$ cat src/rtl/issue_rat_freelist_ctrl_pkg.sv
// Shared definitions for the issue-stage RAT free-list controller:
// PRF index width and controller FSM state encoding.
package issue_rat_freelist_ctrl_pkg;

   localparam int unsigned PRF_W = 6;

   typedef enum logic {
      ST_IDLE = 1'b0,
      ST_WALK = 1'b1
   } state_t;

endpackage

$ cat src/rtl/issue_rat_freelist_prefetch_buf.sv
// Two-entry FIFO holding PRFs fetched ahead from the free list so that an
// allocation can be granted the cycle after the acquire handshake.
module issue_rat_freelist_prefetch_buf
   import issue_rat_freelist_ctrl_pkg::*;
(
   input  logic             clk,
   input  logic             reset,
   input  logic             i_push,
   input  logic [PRF_W-1:0] i_push_prf,
   input  logic             i_pop,
   output logic             o_push_ready,
   output logic             o_nonempty,
   output logic [PRF_W-1:0] o_head_prf
);

   logic [PRF_W-1:0] r_mem [2];
   logic             r_rd;
   logic             r_wr;
   logic [1:0]       r_cnt;
   logic             w_push;
   logic             w_pop;

   assign o_push_ready = (r_cnt != 2'd2);
   assign o_nonempty   = (r_cnt != 2'd0);
   assign o_head_prf   = r_mem[r_rd];
   assign w_push       = i_push & o_push_ready;
   assign w_pop        = i_pop & o_nonempty;

   always_ff @(posedge clk) begin
      if (w_push) r_mem[r_wr] <= i_push_prf;
   end

   always_ff @(posedge clk) begin
      if (reset) begin
         r_rd  <= 1'b0;
         r_wr  <= 1'b0;
         r_cnt <= 2'd0;
      end else begin
         if (w_push) r_wr <= ~r_wr;
         if (w_pop)  r_rd <= ~r_rd;
         case ({w_push, w_pop})
            2'b10:   r_cnt <= r_cnt + 2'd1;
            2'b01:   r_cnt <= r_cnt - 2'd1;
            default: r_cnt <= r_cnt;
         endcase
      end
   end

endmodule

$ cat src/rtl/issue_rat_freelist_ctrl.sv
// Rename free-list controller: prefetches PRFs, logs every allocation, and on
// a flush walks the un-retired log entries back to the free list.
module issue_rat_freelist_ctrl
   import issue_rat_freelist_ctrl_pkg::*;
#(
   parameter int unsigned LOG_DEPTH_LOG2 = 5
) (
   input  logic             clk,
   input  logic             reset,
   input  logic             i_alloc_valid,
   output logic             o_alloc_ready,
   output logic [PRF_W-1:0] o_alloc_prf,
   input  logic             i_retire_valid,
   input  logic [PRF_W-1:0] i_commit_prf,
   input  logic             i_commit_valid,
   output logic             o_commit_ready,
   input  logic             i_flush,
   output logic             o_busy,
   output logic             o_fl_acquire_ready,
   input  logic [PRF_W-1:0] i_fl_acquire_prf,
   input  logic             i_fl_acquire_valid,
   output logic [PRF_W-1:0] o_fl_redeemed_prf,
   output logic             o_fl_redeemed_valid,
   input  logic             i_fl_redeemed_ready,
   output logic [PRF_W-1:0] o_fl_abandoned_prf,
   output logic             o_fl_abandoned_valid,
   input  logic             i_fl_abandoned_ready
);

   localparam int unsigned PTR_W = LOG_DEPTH_LOG2 + 1;
   localparam int unsigned DEPTH = 1 << LOG_DEPTH_LOG2;

   state_t           r_state, w_state_nxt;
   logic [PTR_W-1:0] r_head, r_tail, r_walk;
   logic [PTR_W-1:0] w_head_nxt, w_tail_nxt, w_walk_nxt;
   logic [PTR_W-1:0] w_head_post, w_tail_m1;
   logic [PRF_W-1:0] r_log [DEPTH];
   logic             w_buf_nonempty;
   logic [PRF_W-1:0] w_buf_head;
   logic             w_full, w_empty, w_idle;
   logic             w_alloc_fire, w_retire;

   issue_rat_freelist_prefetch_buf u_prefetch_buf (
      .clk          (clk),
      .reset        (reset),
      .i_push       (i_fl_acquire_valid),
      .i_push_prf   (i_fl_acquire_prf),
      .i_pop        (w_alloc_fire),
      .o_push_ready (o_fl_acquire_ready),
      .o_nonempty   (w_buf_nonempty),
      .o_head_prf   (w_buf_head)
   );

   assign w_idle  = (r_state == ST_IDLE);
   assign w_empty = (r_head == r_tail);
   assign w_full  = (r_head[LOG_DEPTH_LOG2-1:0] == r_tail[LOG_DEPTH_LOG2-1:0]) &&
                    (r_head[LOG_DEPTH_LOG2] != r_tail[LOG_DEPTH_LOG2]);

   assign o_alloc_ready = w_idle & w_buf_nonempty & ~w_full & ~i_flush;
   assign o_alloc_prf   = w_buf_head;
   assign w_alloc_fire  = i_alloc_valid & o_alloc_ready;
   assign w_retire      = w_idle & i_retire_valid & ~w_empty;
   assign w_head_post   = r_head + PTR_W'(w_retire);
   assign w_tail_m1     = r_tail - PTR_W'(1);

   assign o_busy               = ~w_idle;
   assign o_fl_abandoned_valid = ~w_idle;
   assign o_fl_abandoned_prf   = r_log[r_walk[LOG_DEPTH_LOG2-1:0]];

   // Commit releases bypass the FSM entirely so they flow even mid-walk.
   assign o_fl_redeemed_prf   = i_commit_prf;
   assign o_fl_redeemed_valid = i_commit_valid;
   assign o_commit_ready      = i_fl_redeemed_ready;

   always_ff @(posedge clk) begin
      if (w_alloc_fire) r_log[r_tail[LOG_DEPTH_LOG2-1:0]] <= w_buf_head;
   end

   always_ff @(posedge clk) begin
      if (reset) begin
         r_state <= ST_IDLE;
         r_head  <= '0;
         r_tail  <= '0;
         r_walk  <= '0;
      end else begin
         r_state <= w_state_nxt;
         r_head  <= w_head_nxt;
         r_tail  <= w_tail_nxt;
         r_walk  <= w_walk_nxt;
      end
   end

   always_comb begin
      w_state_nxt = r_state;
      w_head_nxt  = r_head;
      w_tail_nxt  = r_tail;
      w_walk_nxt  = r_walk;
      case (r_state)
         ST_IDLE: begin
            // Same-cycle retire is folded in before deciding whether to walk.
            w_head_nxt = w_head_post;
            if (w_alloc_fire) w_tail_nxt = r_tail + PTR_W'(1);
            if (i_flush && (w_head_post != r_tail)) begin
               w_walk_nxt  = w_head_post;
               w_state_nxt = ST_WALK;
            end
         end
         ST_WALK: begin
            if (i_fl_abandoned_ready) begin
               w_walk_nxt = r_walk + PTR_W'(1);
               if (r_walk == w_tail_m1) begin
                  w_head_nxt  = r_tail;
                  w_state_nxt = ST_IDLE;
               end
            end
         end
         default: w_state_nxt = ST_IDLE;
      endcase
   end

endmodule

$ cat config.mk
export PLATFORM = ihp-sg13g2
export DESIGN_NAME = issue_rat_freelist_ctrl
export DESIGN_NICKNAME = d
export VERILOG_FILES = /design/src/rtl/issue_rat_freelist_ctrl_pkg.sv /design/src/rtl/issue_rat_freelist_prefetch_buf.sv /design/src/rtl/issue_rat_freelist_ctrl.sv
export SDC_FILE = /design/constraint.sdc
export NUM_CORES = 1
export LEC_CHECK = 0
export BUFFER_PORTS_ARGS = -buffer_cell sg13g2_buf_2
export CELL_PAD_IN_SITES_DETAIL_PLACEMENT = 1
export CELL_PAD_IN_SITES_GLOBAL_PLACEMENT = 2
export CORE_MARGIN = 20
export CORE_UTILIZATION = 50
export CTS_BUF_LIST = sg13g2_buf_4
export CTS_CLUSTER_SIZE = 6
export DETAILED_ROUTE_END_ITERATION = 7
export GPL_ROUTABILITY_DRIVEN = 0
export PLACE_DENSITY_LB_ADDON = 0.1
export RECOVER_POWER = 25
export SYNTH_ARGS = -nofsm -noshare
export SYNTH_HDL_FRONTEND = slang
export SYNTH_SLANG_ARGS = --single-unit
$ cat constraint.sdc
create_clock -name clk -period 4.1 [get_ports clk]
set_input_delay 0.205 -clock clk [delete_from_list [all_inputs] [get_ports clk]]
set_output_delay 0.205 -clock clk [all_outputs]
set_load 0.01 [all_outputs]
$ cat ihp-sg13g2_excerpts/config.mk
# Some lines of ihp-sg13g2/config.mk
# The design's config.mk overrides what is set with ?=.
export DONT_USE_CELLS += \
sg13g2_lgcp_1 \
sg13g2_sighold \
sg13g2_slgcp_1 \
sg13g2_dfrbp_2
export IO_PLACER_V ?= Metal2
export IO_PLACER_H ?= Metal3
export CORE_MARGIN ?= 17.5
export PLACE_DENSITY ?= 0.65
export MIN_ROUTING_LAYER    ?= Metal2
export MAX_ROUTING_LAYER    ?= Metal5
$ cat ihp-sg13g2_excerpts/tech.lef
# Some lines of ihp-sg13g2/lef/sg13g2_tech.lef
LAYER Metal1
  TYPE ROUTING ;
  DIRECTION HORIZONTAL ;
  PITCH 0.42 ;
  WIDTH 0.16 ;
END Metal1
LAYER Metal2
  TYPE ROUTING ;
  DIRECTION VERTICAL ;
  PITCH 0.48 ;
  WIDTH 0.20 ;
END Metal2
LAYER Metal3
  TYPE ROUTING ;
  DIRECTION HORIZONTAL ;
  PITCH 0.42 ;
  WIDTH 0.20 ;
END Metal3
LAYER Metal4
  TYPE ROUTING ;
  DIRECTION VERTICAL ;
  PITCH 0.48 ;
  WIDTH 0.20 ;
END Metal4
LAYER Metal5
  TYPE ROUTING ;
  DIRECTION HORIZONTAL ;
  PITCH 0.42 ;
  WIDTH 0.20 ;
END Metal5
# Some lines of ihp-sg13g2/lef/sg13g2_stdcell.lef
SITE CoreSite
  CLASS CORE ;
  SIZE 0.48 BY 3.78 ;
END CoreSite
$ cat ihp-sg13g2_excerpts/setRC.tcl
# Some lines of ihp-sg13g2/setRC.tcl
# Resistance in kohm and capacitance in pF, per um of wire. Final timing uses extracted values instead.
set_layer_rc -layer Metal2 -resistance 2.53519E-03 -capacitance 1.69121E-04
set_layer_rc -layer Metal3 -resistance 1.54329E-03 -capacitance 1.82832E-04
set_layer_rc -layer Metal4 -resistance 6.31424E-04 -capacitance 1.66454E-04
set_layer_rc -layer Metal5 -resistance 6.84051E-04 -capacitance 8.57431E-05
set_wire_rc -signal -resistance 2.07259E-03 -capacitance 1.73072E-04
set_wire_rc -clock -resistance 2.48603E-03 -capacitance 1.44812E-04
$ cat ihp-sg13g2_excerpts/cells.lib
/* Excerpt of the cell library that the flow read, with its values unchanged. It holds, for a
   selection of cell families, the type with the most total area after synthesis (run 1). It also
   covers part of the worst setup path after layout (run 1). Delay tables are given for some arcs of
   that path, cut to the rows and columns near its slews and loads. Where several tables fit an
   arc's edges, the slowest sets its delay; tables that set no delay on this path are left out.
   Everything else is left out. */
/* ihp-sg13g2/lib/sg13g2_stdcell_typ_1p20V_25C.lib */
library (sg13g2_stdcell_typ_1p20V_25C) {
  delay_model : table_lookup;
  capacitive_load_unit (1,pf);
  leakage_power_unit : "1pW";
  time_unit : "1ns";
  voltage_unit : "1V";
  input_threshold_pct_fall : 50;
  input_threshold_pct_rise : 50;
  nom_temperature : 25;
  nom_voltage : 1.2;
  output_threshold_pct_fall : 50;
  output_threshold_pct_rise : 50;
  slew_lower_threshold_pct_fall : 20;
  slew_lower_threshold_pct_rise : 20;
  slew_upper_threshold_pct_fall : 80;
  slew_upper_threshold_pct_rise : 80;
  operating_conditions (sg13g2_stdcell_typ_1p20V_25C) {
    process : 1;
    temperature : 25;
    voltage : 1.2;
  }
  lu_table_template (TIMING_DELAY_7x7ds1) {
    variable_1 : input_net_transition;
    variable_2 : total_output_net_capacitance;
  }
  cell (sg13g2_a21oi_1) {
    area : 9.072;
    pin (Y) {
      direction : "output";
      function : "!((A1*A2)+B1)";
      timing () {
        related_pin : "A1";
        timing_sense : negative_unate;
        timing_type : combinational;
        cell_rise (TIMING_DELAY_7x7ds1) {
          index_1 ("0.0186, 0.0966, 0.174");
          index_2 ("0.001, 0.0234");
          values ( \
            "0.0469102, 0.178703", \
            "0.0726478, 0.211162", \
            "0.0867366, 0.238452" \
          );
        }
      }
    }
    pin (A1) {
      direction : "input";
      capacitance : 0.00301392;
    }
    pin (A2) {
      direction : "input";
      capacitance : 0.00304949;
    }
    pin (B1) {
      direction : "input";
      capacitance : 0.00287829;
    }
  }
  cell (sg13g2_buf_1) {
    area : 7.2576;
    cell_leakage_power : 110.317;
    pin (X) {
      direction : "output";
      function : "A";
    }
    pin (A) {
      direction : "input";
      capacitance : 0.00226339;
    }
  }
  cell (sg13g2_dfrbpq_1) {
    area : 48.9888;
    cell_leakage_power : 510.516;
    pin (Q) {
      direction : "output";
      function : "IQ";
      timing () {
        related_pin : "CLK";
        timing_sense : non_unate;
        timing_type : rising_edge;
        cell_rise (TIMING_DELAY_7x7ds1) {
          index_1 ("0.0186, 0.0966");
          index_2 ("0.039, 0.0648");
          values ( \
            "0.264872, 0.336742", \
            "0.303134, 0.374646" \
          );
        }
      }
    }
    pin (CLK) {
      direction : "input";
      capacitance : 0.00276968;
    }
    pin (D) {
      direction : "input";
      capacitance : 0.00141962;
    }
    pin (RESET_B) {
      direction : "input";
      capacitance : 0.00508666;
    }
    ff (IQ,IQN) {
      clear : "RESET_B'";
      clocked_on : "CLK";
      next_state : "D";
    }
  }
  cell (sg13g2_mux2_1) {
    area : 18.144;
    cell_leakage_power : 246.339;
    pin (X) {
      direction : "output";
      function : "(!S*A0)+(S*A1)";
      timing () {
        related_pin : "S";
        timing_sense : negative_unate;
        timing_type : combinational;
        when : "(A0 * !A1)";
        cell_rise (TIMING_DELAY_7x7ds1) {
          index_1 ("0.3294, 0.6408");
          index_2 ("0.001, 0.0234, 0.039");
          values ( \
            "0.198968, 0.268352, 0.312032", \
            "0.239616, 0.309238, 0.352924" \
          );
        }
      }
    }
    pin (A0) {
      direction : "input";
      capacitance : 0.00278055;
    }
    pin (A1) {
      direction : "input";
      capacitance : 0.00288461;
    }
    pin (S) {
      direction : "input";
      capacitance : 0.00505031;
    }
  }
  cell (sg13g2_nand2_1) {
    area : 7.2576;
    pin (Y) {
      direction : "output";
      function : "!(A*B)";
      timing () {
        related_pin : "B";
        timing_sense : negative_unate;
        timing_type : combinational;
        cell_fall (TIMING_DELAY_7x7ds1) {
          index_1 ("0.0966, 0.174, 0.3294");
          index_2 ("0.001, 0.0234, 0.039");
          values ( \
            "0.0596944, 0.16506, 0.229528", \
            "0.0739712, 0.196359, 0.264002", \
            "0.0923331, 0.247586, 0.323694" \
          );
        }
      }
    }
    pin (A) {
      direction : "input";
      capacitance : 0.00288593;
    }
    pin (B) {
      direction : "input";
      capacitance : 0.00297812;
    }
  }
  cell (sg13g2_nor4_1) {
    area : 10.8864;
    pin (Y) {
      direction : "output";
      function : "!(A+B+C+D)";
      timing () {
        related_pin : "A";
        timing_sense : negative_unate;
        timing_type : combinational;
        cell_fall (TIMING_DELAY_7x7ds1) {
          index_1 ("0.0966, 0.174, 0.3294");
          index_2 ("0.0234, 0.039");
          values ( \
            "0.132061, 0.169319", \
            "0.169681, 0.212343", \
            "0.227509, 0.280533" \
          );
        }
      }
    }
    pin (A) {
      direction : "input";
      capacitance : 0.00298675;
    }
    pin (B) {
      direction : "input";
      capacitance : 0.003003;
    }
    pin (C) {
      direction : "input";
      capacitance : 0.00297233;
    }
    pin (D) {
      direction : "input";
      capacitance : 0.00283259;
    }
  }
  cell (sg13g2_o21ai_1) {
    area : 9.072;
    cell_leakage_power : 126.64;
    pin (Y) {
      direction : "output";
      function : "!((A1+A2)*B1)";
    }
    pin (A1) {
      direction : "input";
      capacitance : 0.00337155;
    }
    pin (A2) {
      direction : "input";
      capacitance : 0.0033406;
    }
    pin (B1) {
      direction : "input";
      capacitance : 0.00320963;
    }
  }
  cell (sg13g2_xnor2_1) {
    area : 14.5152;
    cell_leakage_power : 194.767;
    pin (Y) {
      direction : "output";
      function : "!(A^B)";
    }
    pin (A) {
      direction : "input";
      capacitance : 0.00562179;
    }
    pin (B) {
      direction : "input";
      capacitance : 0.00508831;
    }
  }
}
# Yosys cells after proc, flatten, opt, wreduce, memory -nomap -nowiden
# Memory sizes are Yosys's and may differ from the RTL's. A register that Yosys moved wholly into a read port is not among the register bits.
# Cells that the tools add are included.
# totals
latch_bits,0
regBits,23
mem_bits_ro,0
memories,2
word_cells,66
inputBits,21
ram_bits,204
# memory_table
name,words,word_bits,read_ports,rd_ports_with_merged_regs,wr,line,rtl
r_log,32,6,1,1,1,issue_rat_freelist_ctrl.sv:37,logic [PRF_W-1:0] r_log [DEPTH];
u_prefetch_buf.r_mem,2,6,1,1,1,issue_rat_freelist_prefetch_buf.sv:16,logic [PRF_W-1:0] r_mem [2];
# op_classes
n_mul,0
n_eq_ne,11
n_shift,0
magnitude_cmp,0
mux,19
n_div,0
n_addsub,6
n_reduce_logical,7
n_bitwise,14
# op_table
op,n
6-bit 2-to-1 mux,4
6-bit case mux with 2 select lines,2
"6-bit by 1-bit adder with 6-bit output, second input constant",2
6-bit == test,2
5-bit 2-to-1 mux,2
1-bit 2-to-1 mux,9
1-bit AND,8
6-bit by 1-bit adder with 6-bit output,1
6-bit != test,1
1-bit NOT,6
2-bit AND reduction,3
"6-bit by 1-bit subtractor with 6-bit output, second input constant",1
5-bit == test,1
"2-bit by 1-bit != test with 1-bit output, second input constant",2
"2-bit != test, second input constant",2
2-bit case mux with 2 select lines,1
2-bit nonzero test,2
"2-bit by 1-bit adder with 2-bit output, second input constant",1
"2-bit by 1-bit == test with 1-bit output, second input constant",1
"2-bit == test, second input constant",1
1-bit logical AND,2
1-bit case mux with 2 select lines,1
"2-bit by 1-bit subtractor with 2-bit output, second input constant",1
1-bit != test,1

# Depth between registers and ports, before layout
# Gate-level depths: netlist (run 1).
# depth
depth_word,10
ltp_mapped,11
mapped_depth_nobuf,7

# By module
# A second synthesis (run 1) with hierarchy kept.
# hier_totals
hier_cells,865
hier_area_um2,21143.1
# modules_own_cells
mod,cells_each,instances,seq_area_each_um2,area_each_um2
issue_rat_freelist_ctrl,803,1,10581.6,19707.9
issue_rat_freelist_prefetch_buf,62,1,832.8,1435.2

# Worst setup path after synthesis (run 1)
# Ideal clock, no wire load.
# synth_path
path_type,register to output
from,register (tool-made name)
to,output o_fl_abandoned_prf[1]
path_slack_ns,2.405
required_time_ns,3.895
stages_incl_launch_ff,7
arrival_time_ns,1.490
n_path_buf,3
path_cell_list,dfrbpq_1 buf_1 buf_1 buf_1 mux4_1 mux4_1 mux2_1
# synth_rtl
item,line,rtl
"end, declared",issue_rat_freelist_ctrl.sv:25,"output logic [PRF_W-1:0] o_fl_abandoned_prf,"

# Worst setup path after layout (run 1)
# layout_path
from,register r_tail[4]
to,memory r_log[30][2]
# layout_via
elab_chain_cells,8
# layout_rtl
item,line,rtl
"start, declared",issue_rat_freelist_ctrl.sv:34,"logic [PTR_W-1:0] r_head, r_tail, r_walk;"
"start signal, assigned",issue_rat_freelist_ctrl.sv:88,r_tail <= w_tail_nxt;
5-bit == test,issue_rat_freelist_ctrl.sv:56,assign w_full = (r_head[LOG_DEPTH_LOG2-1:0] == r_tail[LOG_DEPTH_LOG2-1:0]) &&
1-bit logical AND,issue_rat_freelist_ctrl.sv:56,
1-bit NOT,issue_rat_freelist_ctrl.sv:59,assign o_alloc_ready = w_idle & w_buf_nonempty & ~w_full & ~i_flush;
1-bit AND (2 in series),issue_rat_freelist_ctrl.sv:59,
1-bit AND,issue_rat_freelist_ctrl.sv:61,assign w_alloc_fire = i_alloc_valid & o_alloc_ready;
1-bit 2-to-1 mux,issue_rat_freelist_ctrl.sv:76,if (w_alloc_fire) r_log[r_tail[LOG_DEPTH_LOG2-1:0]] <= w_buf_head;
1-bit 2-to-1 mux (implied by the code),issue_rat_freelist_ctrl.sv:76,
"end, declared",issue_rat_freelist_ctrl.sv:37,
# Parallel ways exist; a longest one is shown, timed or not.

# Cells and area after synthesis (run 1), for the excerpt's cell types
# synth_cells_by_type
cell_type,n,total_area_um2
dfrbpq_1,233,11414.4
mux2_1,217,3937.2
buf_1,78,566.1
o21ai_1,32,290.3
xnor2_1,16,232.2
nand2_1,22,159.7
a21oi_1,16,145.2
nor4_1,2,21.8
types not in the excerpt (30),227,3991.5
total,843,20758.4

# Slew, load and delay along the final worst setup path (run 1)
# Loads are pin plus wire capacitance. Wire resistance can move a delay away from a plain table lookup.
# layout_path_start
path_type,register to register
launch_clk_at_ns,0.3786
# layout_path_arcs
cell_type,arc,edges,wire_delay_in_ns,input_transition_ns,load_cap_pF,arc_delay_ns,t_out_ns
dfrbpq_1,CLK -> Q,rise -> rise,0.0000,0.0425,0.0433,0.2882,0.6668
xor2_1,B -> X,rise -> rise,0.0009,0.1804,0.0222,0.2525,0.9201
nor4_1,A -> Y,rise -> fall,0.0001,0.2121,0.0267,0.1932,1.1134
a21oi_1,A1 -> Y,fall -> rise,0.0004,0.1346,0.0156,0.1742,1.2880
nand2_1,B -> Y,rise -> fall,0.0002,0.1538,0.0108,0.1220,1.4102
nor3_1,C -> Y,fall -> rise,0.0001,0.0854,0.0558,0.5648,1.9751
nand4_1,D -> Y,rise -> fall,0.0017,0.7094,0.0422,0.5983,2.5751
mux2_1,S -> X,fall -> rise,0.0006,0.5172,0.0058,0.2384,2.8140
# layout_path_end
arrival_time_ns,2.8141
required_time_ns,4.3570
path_slack_ns,1.5429

==> reports/qor.txt, run 1 <==
DETAILED ROUTING
-------------------------------------------------------------------------------------------------
Total via count in the routed design                                                        6,835
Metal4 wirelength from detailed routing                                                    289 µm
Drt initial violations                                                                        270
Post-detailed-route count of antenna-violating nets                                             0
Metal2 WL                                                                                 20.3 mm
Detail-routed net length per standard cell                                                32.7 µm
Via/cell ratio                                                                               5.93
Number of iterations in the first detailed-routing pass                                         4
Remaining routing DRC violations                                                                0
Post-detailed-routing wire length                                                         37.7 mm
Metal3 layer wire length in the routed design                                             17.1 mm

GRT
-------------------------------------------------------------------------------------------------
Antenna violations before repair                                                                0
Remaining global-route overflow                                                                 0
Overall track demand over capacity in global routing                                       0.0849
Pin count of the biggest net entering global routing                                            9
Global-route wire length before repair                                                    57.2 mm
Via count of the first global-routing pass                                                  7,718

LAYOUT
-------------------------------------------------------------------------------------------------
Share of the core filled with cells in the final layout                                     0.573
Sequential Area                                                                        11,400 µm²
Proportion of layout cells with a drive suffix above 1                                     0.0807
Layout fillers                                                                              2,384
Antenna diodes                                                                                  0
Final instance area                                                                    23,400 µm²
Footprint of the multi-input gates                                                       8480 µm²
Number of nets in the finished design                                                       1,154
Synthesis-to-finish area growth                                                             12.6%

DIE
-------------------------------------------------------------------------------------------------
Std-Cell Rows                                                                                  53
I/O pin cnt                                                                                    45
Die area                                                                               59,400 µm²
Starting Density                                                                            0.509
Die W                                                                                      244 µm
Die Y-Extent                                                                               244 µm
Number of tap cells added at floorplan                                                          0
Core Region                                                                            40,800 µm²

SETUP PATH
-------------------------------------------------------------------------------------------------
Reg-to-reg slack, setup                                                                   1540 ps
Critical path data required time                                                          4360 ps
Worst Setup SP                                                                          r_tail[4]
Critical path start-end classification                                                 reg -> reg
Origin of the critical flop-to-flop path                                                r_tail[4]
Setup crit end kind                                                                      register
Instance count on the critical path                                                             7
Cell family contributing the most delay on the critical path                         simple AND/OR/NAND/NOR gates
Worst r2r path cells                                                                            7
Data arrival, critical path                                                               2810 ps
Critical-path maximum fanout                                                                    8
Slowest-stage cell, CP                                                                    nand4_1
Nature of the critical path startpoint                                                   register
Worst reg2reg endpoint                                                               r_log[30][2]
Count of buffering cells on the critical path with inverters included                           0
Crit-path cells                                                                      xor2_1 > nor4_1 > a21oi_1 > nand2_1 > nor3_1 > nand4_1 > mux2_1
Endpoint of the most critical setup path                                             r_log[30][2]
Stage delay of the slowest cell on the critical path                                       600 ps

CLOCK TREE
-------------------------------------------------------------------------------------------------
H-tree depth                                                                                    3
Clk pin slew, worst setup/hold paths                                                        40 ps
Post-CTS Resized                                                                                0
Clock insertion delay at the later pin of the skew report                                  390 ps
Clk root buf                                                                                buf_4
CTS Buffer Depth                                                                                3
Hold buffer count at cts                                                                        4
CTS sink cnt                                                                                  233
Clock buffers created by TritonCTS                                                             51
CTS tree                                                                                     done
Buffer count from post-CTS setup fixing                                                         0

YOSYS
-------------------------------------------------------------------------------------------------
Number of distinct library cell variants in the gate-level netlist after synthesis             38
Yosys reg bits                                                                                233
Cell count after synthesis                                                                    843
Mean cell area of the mapped netlist                                                     24.6 µm²
Synth warnings                                                                                  1
Syn Std Cell Area                                                                      20,800 µm²
Post-synthesis sequential area ratio                                                        0.550
Top FF cell, synth                                                                       dfrbpq_1

POWER
-------------------------------------------------------------------------------------------------
Switching share of power                                                                    0.211
Internal cell power                                                                       4.22 mW
Areal power density over the cells                                                     229 nW/µm²
Total Power                                                                               5.35 mW
Portion of total power attributed to combinational logic                                    0.174
Total net switching power                                                                 1.13 mW
Flop pwr share                                                                              0.624
Static Leak                                                                               1110 nW
Worst IR Drop VDD                                                                         3.59 mV
Relative contribution of the clock network to total power                                   0.202

STA
-------------------------------------------------------------------------------------------------
Post-layout minimum cycle time                                                            2560 ps
Number of hold violations in the final report                                                   0
Total negative slack for setup checks                                                        0 ps
Worst Tran Pin Value                                                                       709 ps
Setup slack of the critical path after layout                                             1540 ps
Final clock period utilization by the worst path                                            0.624
Worst-case headroom to the max-slew limit                                                   0.717
RSZ-0062 raised after global routing                                                           no
Upper clock frequency limit                                                               391 MHz
Max-fanout violation count                                                                      0
Post-Route Skew                                                                           16.4 ps
Final count of pins violating max slew                                                          0
Final Setup Violations                                                                          0

PLACE
-------------------------------------------------------------------------------------------------
Place WS                                                                                  1690 ps
Post-Place Cell Area                                                                   22,400 µm²
Dpl hpwl                                                                                  28.2 mm
Port bufs                                                                                      28

RUN STATUS
-------------------------------------------------------------------------------------------------
Run status                                                                           finished clean

FLOW RUN
-------------------------------------------------------------------------------------------------
Max cap viols                                                                                   0

HOLD PATH
-------------------------------------------------------------------------------------------------
Classification of the worst-slack hold path                                             in -> reg

-- state kept, by name, summed over array words and instances (netlist names), named ones only --
signal and count:
u_prefetch_buf.r_wr 1, r_log 192, r_state 1, r_head 6, r_tail 6, u_prefetch_buf.r_cnt 2
r_walk 6, u_prefetch_buf.r_rd 1, u_prefetch_buf.r_mem 12
-- cells in the mapped netlist (2+ instances only) --
cell type | count | area share
dfrbpq_1 | 233 | 0.55
mux2_1 | 217 | 0.19
buf_1 | 78 | 0.027
mux4_1 | 60 | 0.11
o21ai_1 | 32 | 0.014
nor2_1 | 30 | 0.010
nand2_1 | 22 | 0.0077
a21oi_1 | 16 | 0.0070
xnor2_1 | 16 | 0.011
nand2_2 | 12 | 0.0063
nor2b_1 | 12 | 0.0052
buf_2 | 11 | 0.0048
nor3_1 | 11 | 0.0048
nand3_1 | 10 | 0.0044
inv_1 | 9 | 0.0024
xor2_1 | 9 | 0.0063
nand2b_1 | 8 | 0.0035
a221oi_1 | 7 | 0.0049
a21o_1 | 6 | 0.0037
and2_1 | 6 | 0.0026
nand4_1 | 6 | 0.0031
a22oi_1 | 5 | 0.0026
nor2_2 | 4 | 0.0021
or2_1 | 4 | 0.0017
and3_1 | 3 | 0.0018
buf_4 | 2 | 0.0014
nand3b_1 | 2 | 0.0012
nor4_1 | 2 | 0.0010
-- metrics by stage --
step | hold WS, ps | instances
2_1_floorplan | 299 | 1075
5_1_grt | 116 | 1153
4_1_cts | 2.25 | 1150
3_3_place_gp | 308 | 1073
3_5_place_dp | 309 | 1073
6_report | 137 | 1153
-- how the worst min path moves through the flow --
stage / from / end / slack (ps) / cells after the start
2_1_floorplan: r_log[19][0] / r_log[19][0] / 300 / 1
3_3_place_gp: r_log[10][4] / r_log[10][4] / 310 / 1
4_1_cts: i_fl_acquire_prf[3] / u_prefetch_buf.r_mem[1][3] / 2 / 2
3_5_place_dp: r_log[1][2] / r_log[1][2] / 310 / 1
5_1_grt: i_alloc_valid / r_tail[2] / 120 / 4
6_report: i_alloc_valid / r_tail[2] / 140 / 4
-- routing by layer --
layer	share of wire	GRT usage	vias up
Metal5	0.00064	0	-
Metal4	0.0077	0.0000741	2
Metal3	0.45	0.138	41
Metal1	-	-	3653
Metal2	0.54	0.208	3139
-- worst reg2reg max path, delay by kind of cell, from the launching register on --
kind	cells	stage delay, ps
multiplexers	1	240
AND/OR/NAND/NOR	4	1470
XOR/XNOR	1	250
flip-flops	1	290
AO/OA/AOI/OAI	1	170
-- cell usage in the layout, fill, tap and decap left out, drive strengths merged --
cell	count
a221oi	7
nand3	10
nand4	6
and2	6
xor2	9
a21oi	17
xnor2	16
nand3b	2
o21ai	32
dfrbpq	233
a22oi	5
nor2b	12
mux2	217
tiehi	233
nand2b	8
mux4	60
buf	148
a21o	6
nor4	3
nand2	34
nor2	34
nor3	12
or2	5
or4	1
dlygate4sd3	7
and3	3
or3	2
inv	25
-- logic make-up (layout without fill, tap and decap cells) --
| family | count (synthesis) | count (layout) | synth area share |
|---|---|---|---|
| XOR/XNOR | 25 | 25 | 0.0175 |
| flip-flops | 233 | 233 | 0.550 |
| AND/OR/NAND/NOR | 138 | 138 | 0.0605 |
| AO/OA/AOI/OAI | 67 | 67 | 0.0329 |
| multiplexers | 277 | 277 | 0.300 |
| other | 1 | 233 | 0.000350 |
| buffers and inverters | 102 | 180 | 0.0392 |
-- power by group through the flow --
| stage | Clock [mW] | Combinational (mW) | Sequential [mW] |
|---|---|---|---|
| floorplan | 0 | 0.675 | 3.34 |
| global placement | 0 | 0.941 | 3.37 |
| detailed placement | 0 | 0.947 | 3.38 |
| CTS | 1.09 | 0.952 | 3.33 |
| global route | 1.19 | 1.02 | 3.34 |
| finish | 1.08 | 0.931 | 3.33 |
-- cell type report --
class	count	area share
sequential	233	0.488
tie	233	0.0724
multi-input combinational	507	0.363
inverter	9	0.00210
clock inverter	16	0.00396
timing repair buffer	98	0.0347
clock buffer	57	0.0354
Note: power is estimated with default switching activity, not from simulation.
==> run 2: changes to the inputs <==
--- a/config.mk
+++ b/config.mk
@@ -9,7 +9,7 @@
 export CELL_PAD_IN_SITES_DETAIL_PLACEMENT = 1
 export CELL_PAD_IN_SITES_GLOBAL_PLACEMENT = 2
 export CORE_MARGIN = 20
-export CORE_UTILIZATION = 50
+export CORE_UTILIZATION = 43
 export CTS_BUF_LIST = sg13g2_buf_4
 export CTS_CLUSTER_SIZE = 6
 export DETAILED_ROUTE_END_ITERATION = 7
==> constraint.sdc (replaced) <==
create_clock -name clk -period 2.3 [get_ports clk]
set_input_delay 0.115 -clock clk [delete_from_list [all_inputs] [get_ports clk]]
set_output_delay 0.115 -clock clk [all_outputs]
set_load 0.01 [all_outputs]
==> reports/qor.txt, run 2 (synthesized netlist as in run 1, its figures left out) <==
SETUP PATH
------------------------------------------------------------------------
Critical path data required time                                 2180 ps   -2180 ps
Data arrival, critical path                                      1960 ps   -850 ps
Setup crit end kind                                          output port
Critical path start-end classification                        reg -> out
Nature of the critical path startpoint                          register
Critical-path maximum fanout                                           8   unchanged

PLACE
------------------------------------------------------------------------
Dpl hpwl                                                         28.2 mm   about the same
Port bufs                                                             28   unchanged

DIE
------------------------------------------------------------------------
Core Region                                                   47,300 µm²   +16%
Die Y-Extent                                                      260 µm   +6.5%
Std-Cell Rows                                                         57   +7.5%
Number of tap cells added at floorplan                                 0   unchanged
I/O pin cnt                                                           45   unchanged
Die area                                                      67,500 µm²   +14%
Starting Density                                                   0.439   -0.0699
Die W                                                             260 µm   +6.5%

CLOCK TREE
------------------------------------------------------------------------
Clk root buf                                                       buf_4
CTS Buffer Depth                                                       3   unchanged
CTS tree                                                            done
Clk pin slew, worst setup/hold paths                               40 ps   about the same
Clock insertion delay at the later pin of the skew report         400 ps   about the same
Buffer count from post-CTS setup fixing                                0   unchanged
Hold buffer count at cts                                               8   +4
H-tree depth                                                           3   unchanged
CTS sink cnt                                                         233   unchanged
Post-CTS Resized                                                       0   unchanged
Clock buffers created by TritonCTS                                    52   +2.0%

GRT
------------------------------------------------------------------------
Via count of the first global-routing pass                         7,853   +1.7%
Remaining global-route overflow                                        0   unchanged
Overall track demand over capacity in global routing              0.0736   -0.0112
Pin count of the biggest net entering global routing                   9   unchanged
Global-route wire length before repair                           57.2 mm   about the same
Antenna violations before repair                                       0   unchanged

STA
------------------------------------------------------------------------
Post-layout minimum cycle time                                   2080 ps
Upper clock frequency limit                                      481 MHz
Final clock period utilization by the worst path                   0.903
Number of hold violations in the final report                          0   unchanged
Worst Tran Pin Value                                              539 ps   -171 ps
Max-fanout violation count                                             0   unchanged
Worst-case headroom to the max-slew limit                          0.785   +0.0680
Worst hold-check slack                                           54.6 ps   -82.5 ps
Final Setup Violations                                                 0   unchanged
Final count of pins violating max slew                                 0   unchanged
RSZ-0062 raised after global routing                                  no
Total negative slack for setup checks                               0 ps   unchanged
Post-Route Skew                                                  20.6 ps   +4.16 ps

LAYOUT
------------------------------------------------------------------------
Antenna diodes                                                         0   unchanged
Proportion of layout cells with a drive suffix above 1            0.0886   +0.00795
Layout fillers                                                     2,901   +22%
Synthesis-to-finish area growth                                    13.9%
Commonest non-fill, non-tap cells in the layout             233 x dfrbpq_1, 233 x tiehi, 217 x mux2_1
Number of nets in the finished design                              1,181   +2.3%
Number of flip-flops under the largest register name                 192   unchanged

DETAILED ROUTING
------------------------------------------------------------------------
Post-detailed-routing wire length                                37.6 mm   -0.35%
Metal2 WL                                                        20.3 mm   -0.31%
Via/cell ratio                                                      5.85   -1.3%
Total via count in the routed design                               6,931   +1.4%
Number of iterations in the first detailed-routing pass                4   unchanged
Metal3 layer wire length in the routed design                    17.0 mm   -0.51%
Remaining routing DRC violations                                       0   unchanged
Metal4 wirelength from detailed routing                           333 µm   +15%
Drt initial violations                                               258   -4.4%
Detail-routed net length per standard cell                       31.7 µm   -3.0%
Post-detailed-route count of antenna-violating nets                    0   unchanged

POWER
------------------------------------------------------------------------
Static Leak                                                      1500 nW   +35%
Areal power density over the cells                            404 nW/µm²   +76%
Total Power                                                      9.54 mW   +79%
Worst IR Drop VDD                                                3.62 mV   +0.80%

RUN STATUS
------------------------------------------------------------------------
Run status                                                  finished clean

HOLD PATH
------------------------------------------------------------------------
Classification of the worst-slack hold path                    in -> reg

FLOW RUN
------------------------------------------------------------------------
Max cap viols                                                          0   unchanged

-- run 2: cell types whose count changed in the layout (fill, tap and decap cells not counted), sizes merged --
cell | before | now
dlygate4sd3 | 7 | 8
buf | 148 | 173
inv | 25 | 31
-- run 2: final timing paths --
check | start | to | slack (ps) | cells past startpoint
worst max-delay path | register | o_fl_abandoned_prf[5] | 220 | 6
worst min-delay path | i_fl_abandoned_ready | r_walk[5] | 50 | 5
worst max register to register | r_head[4] | register | 230 | 7
worst min register to register | r_log[22][1] | r_log[22][1] | 320 | 1
-- run 2: critical path, stage by stage, from the launching register on --
cell      delay [ps]
dfrbpq_1         400
buf_2            260
buf_1            210
mux4_1           290
mux4_1           200
mux2_1           120
buf_2             90
-- run 2: per-layer routing --
layer | vias up | global-route usage | share of wire
Metal5 | - | 0 | 0
Metal4 | 0 | 0.000128 | 0.0089
Metal3 | 56 | 0.121 | 0.45
Metal2 | 3161 | 0.179 | 0.54
Metal1 | 3714 | - | -
-- run 2: where the power goes --
part / total, mW / switching [mW] / internal, mW
clock network: 1.96 / 1.02 / 0.938
registers: 5.95 / 0.137 / 5.82
logic: 1.63 / 0.860 / 0.771
total: 9.54 / 2.02 / 7.53
-- run 2: stage by stage --
step / worst slack (ps) / utilization / cells / instance area (µm²)
global placement: 343 / 0.478 / 1098 / 22600
CTS: 153 / 0.501 / 1185 / 23700
global route: 49.4 / 0.500 / 1185 / 23600
detailed placement: 266 / 0.478 / 1098 / 22600
floorplan: 695 / - / 1075 / 22400
finish: 222 / 0.500 / 1185 / 23600
-- run 2: cell type report --
type,instances,area [µm²],share of cell area
clock buffer,57,827,0.0350
multi-input combinational,507,8510,0.360
timing repair buffer,124,1030,0.0434
clock inverter,22,125,0.00530
inverter,9,49.0,0.00207
tie,233,1690,0.0715
sequential,233,11400,0.483
==> run 3: changes to the inputs <==
--- a/config.mk
+++ b/config.mk
@@ -9,7 +9,7 @@
 export CELL_PAD_IN_SITES_DETAIL_PLACEMENT = 1
 export CELL_PAD_IN_SITES_GLOBAL_PLACEMENT = 2
 export CORE_MARGIN = 20
-export CORE_UTILIZATION = 43
+export CORE_UTILIZATION = 47
 export CTS_BUF_LIST = sg13g2_buf_4
 export CTS_CLUSTER_SIZE = 6
 export DETAILED_ROUTE_END_ITERATION = 7
@@ -18,4 +18,5 @@
 export RECOVER_POWER = 25
 export SYNTH_ARGS = -nofsm -noshare
 export SYNTH_HDL_FRONTEND = slang
+export SYNTH_HIERARCHICAL = 1
 export SYNTH_SLANG_ARGS = --single-unit
==> constraint.sdc (replaced) <==
create_clock -name clk -period 2.05 [get_ports clk]
set_input_delay 0.1025 -clock clk [delete_from_list [all_inputs] [get_ports clk]]
set_output_delay 0.1025 -clock clk [all_outputs]
set_load 0.01 [all_outputs]
==> reports/qor.txt, run 3 <==
RUN STATUS
-------------------------------------------------------------------------------------------------
Run status                                                                           finished clean

YOSYS
-------------------------------------------------------------------------------------------------
Area fraction in compound gates after synthesis                                            0.0289   -0.00394
Proportion of synthesized area in mux cells                                                 0.296   -0.00365
Post-synthesis sequential area ratio                                                        0.540   -0.0100
Largest area contributor in the netlist                                                  dfrbpq_1
Main combinational cell family by area after synthesis                               multiplexers
Synth warnings                                                                                  4   +3
Mean cell area of the mapped netlist                                                     24.4 µm²   -0.74%
Xor/xnor cell area share of the yosys netlist                                              0.0158   -0.00169
Most common library cells after synthesis                                            233 x dfrbpq_1, 218 x mux2_1, 64 x buf_1, 60 x mux4_1, 26 x nor2_1
Cells taking the most area after synthesis                                           dfrbpq_1 54%, mux2_1 19%, mux4_1 11%, buf_1 2.2%, nor2_1 0.89%
Yosys reg bits                                                                                233   unchanged
Top FF cell, synth                                                                       dfrbpq_1
Syn Std Cell Area                                                                      21,100 µm²   +1.9%
Cell count after synthesis                                                                    865   +2.6%
Number of distinct library cell variants in the gate-level netlist after synthesis             40   +5.3%
Simple-gate area share of the yosys netlist                                                0.0745   +0.0140
Fraction of synthesized cell area taken by the top area cell type                           0.540   -0.0100
Most frequent cell after synthesis                                                       dfrbpq_1

CLOCK TREE
-------------------------------------------------------------------------------------------------
Clock buffers created by TritonCTS                                                             53   +1.9%
CTS tree                                                                                     done
Clk root buf                                                                                buf_4
CTS Buffer Depth                                                                                3   unchanged
H-tree depth                                                                                    3   unchanged
CTS sink cnt                                                                                  233   unchanged
Clock insertion delay at the later pin of the skew report                                  390 ps   about the same
Clk pin slew, worst setup/hold paths                                                        50 ps   about the same

DETAILED ROUTING
-------------------------------------------------------------------------------------------------
Metal3 layer wire length in the routed design                                             18.2 mm   +6.9%
Number of iterations in the first detailed-routing pass                                         4   unchanged
Post-detailed-route count of antenna-violating nets                                             0   unchanged
Metal2 WL                                                                                 20.2 mm   -0.39%
Metal4 wirelength from detailed routing                                                    240 µm   -28%
Drt initial violations                                                                        223   -14%
Post-detailed-routing wire length                                                         38.6 mm   +2.7%
Remaining routing DRC violations                                                                0   unchanged
Via/cell ratio                                                                               5.87   +0.34%
Total via count in the routed design                                                        7,107   +2.5%
Detail-routed net length per standard cell                                                31.9 µm   +0.50%
Top metal layer carrying routed signals                                                    Metal5

LAYOUT
-------------------------------------------------------------------------------------------------
Number of nets in the finished design                                                       1,203   +1.9%
Commonest non-fill, non-tap cells in the layout                                      233 x tiehi, 231 x dfrbpq_1, 218 x mux2_1
Number of flip-flops under the largest register name                                          192   unchanged
Synthesis-to-finish area growth                                                             13.9%   about the same
Proportion of layout cells with a drive suffix above 1                                      0.105   +0.0163
Commonest non-fill, non-tap cell in the layout                                              tiehi
Antenna diodes                                                                                  0   unchanged
Final instance area                                                                    24,100 µm²   +1.8%

GRT
-------------------------------------------------------------------------------------------------
Pin count of the biggest net entering global routing                                            9   unchanged
Antenna violations before repair                                                                0   unchanged
Via count of the first global-routing pass                                                  7,980   +1.6%
Global-route wire length before repair                                                    58.7 mm   +2.6%
Overall track demand over capacity in global routing                                       0.0798   +0.00618
Remaining global-route overflow                                                                 0   unchanged

HOLD PATH
-------------------------------------------------------------------------------------------------
Classification of the worst-slack hold path                                             in -> reg
Number of stages on the worst hold path                                                         4   -1
Terminating pin of the worst hold path                                                  r_head[0]
HP Start                                                                             i_retire_valid

STA
-------------------------------------------------------------------------------------------------
RSZ-0062 raised after global routing                                                           no
Max-fanout violation count                                                                      0   unchanged
Number of hold violations in the final report                                                   0   unchanged
Worst-case headroom to the max-slew limit                                                   0.763   -0.0226
Post-layout minimum cycle time                                                            1880 ps
Post-Route Skew                                                                           18.3 ps   -2.32 ps
Worst hold-check slack                                                                    51.2 ps   -3.38 ps
Final clock period utilization by the worst path                                            0.918
Final count of pins violating max slew                                                          0   unchanged
Final Setup Violations                                                                          0   unchanged
Worst Tran Pin Value                                                                       595 ps   +56.6 ps
Upper clock frequency limit                                                               532 MHz
Total negative slack for setup checks                                                        0 ps   unchanged

SETUP PATH
-------------------------------------------------------------------------------------------------
Cell family contributing the most delay on the critical path                         multiplexers
Critical-path maximum fanout                                                                    8   unchanged
Worst r2r path cells                                                                           11   +4
Crit-path cells                                                                      buf_8 > buf_8 > buf_2 > mux4_1 > mux4_1 > mux2_1 > buf_2
Data arrival, critical path                                                               1780 ps   -180 ps
Reg-to-reg slack, setup                                                                    190 ps   -40 ps
Nature of the critical path startpoint                                                   register
Count of buffering cells on the critical path with inverters included                           4   +1
Setup crit end kind                                                                   output port
Slowest-stage cell, CP                                                                   dfrbpq_2
Critical path data required time                                                          1950 ps   -230 ps
Stage delay of the slowest cell on the critical path                                       270 ps   -130 ps
Critical path start-end classification                                                 reg -> out
Origin of the critical flop-to-flop path                                                r_head[3]
Worst reg2reg endpoint                                                                r_log[3][1]

DIE
-------------------------------------------------------------------------------------------------
Core Region                                                                            44,000 µm²   -6.9%
Number of tap cells added at floorplan                                                          0   unchanged
I/O pin cnt                                                                                    45   unchanged
Die W                                                                                      252 µm   -2.9%
Die area                                                                               63,600 µm²   -5.8%
Die Y-Extent                                                                               252 µm   -2.9%
Std-Cell Rows                                                                                  55   -3.5%
Starting Density                                                                            0.480   +0.0412

PLACE
-------------------------------------------------------------------------------------------------
Post-Place Cell Area                                                                   22,900 µm²   +1.5%
Dpl hpwl                                                                                  29.2 mm   +3.4%
Port bufs                                                                                      28   unchanged

POWER
-------------------------------------------------------------------------------------------------
Worst IR Drop VDD                                                                         5.27 mV   +46%
Areal power density over the cells                                                     404 nW/µm²   +0.16%
Static Leak                                                                               1270 nW   -16%

FLOW RUN
-------------------------------------------------------------------------------------------------
Max cap viols                                                                                   0   unchanged

[run 3: changes by cell type in the layout (fill, tap and decap cells not counted), moves of 6 or more]
cell	previous run	this run
nor2_2	4	10
buf_1	89	81
o21ai_1	32	18
a21o_1	6	12
buf_8	0	6
nand3_1	10	19
nand2b_1	8	14
[run 3: worst max path at each step]
| stage | endpoint | cells after the start | from |
|---|---|---|---|
| after global routing | o_fl_abandoned_prf[4] | 7 | register |
| after detailed placement | r_log[6][0] | 8 | r_head[3] |
| after global placement | r_log[6][5] | 8 | r_head[3] |
| after CTS | r_log[6][0] | 8 | r_head[3] |
| after floorplan | r_log[19][5] | 10 | r_head[3] |
| final | o_fl_abandoned_prf[4] | 7 | register |
[run 3: worst register-to-register path: stages, from the launching register on]
cell	delay [ps]
dfrbpq_1	260
xor2_1	150
nor4_2	290
a21oi_2	160
buf_1	170
and2_1	150
nand3_1	80
buf_4	150
buf_1	90
nor2b_2	40
buf_8	90
mux2_1	130
[run 3: final cells by class]
cell class	instances	area (µm²)
Clock buffer	57	827
Clock inverter	27	154
Fill cell	2652	19900
Inverter	10	54.4
Multi-Input combinational cell	524	8760
Sequential cell	233	11400
Tie cell	233	1690
Timing Repair Buffer	127	1170
[run 3: per-stage QoR]
stage,power [mW],utilization,cells,setup slack [ps]
finish,9.73,0.547,1211,169
global route,10.1,0.547,1211,10.1
CTS,9.79,0.546,1207,3.87
detailed placement,7.62,0.521,1115,26.4
global placement,7.60,0.521,1115,67.5
floorplan,7.24,-,1096,519
[run 3: power breakdown]
group          internal (mW)  switching, mW  total (mW)
registers               6.37         0.0912        6.46
clock network           1.06           1.15        2.21
logic                  0.507          0.556        1.06
[run 3: cell families after synthesis]
kind of cell	count (synthesis)
DFF	233
muxes	279
buffers and inverters	106
AOI/OAI and AO/OA	58
other	2
xor gates and xnor gates	23
and+or+nand+nor	164
[run 3: what timing repair did]
action                                 4_1_cts  5_1_grt
hold buffers                                 8        0
setup buffers                                0        5
setup endpoints to repair                    1       54
resized for setup                            1        2
endpoints found under the hold margin       19        0
pin swaps                                    0        1
[run 3: routing by layer]
layer / global-route usage / up-vias
Metal1: - / 3782
Metal2: 0.189 / 3267
Metal3: 0.135 / 54
Metal4: 0.000272 / 4
Metal5: 0 / -
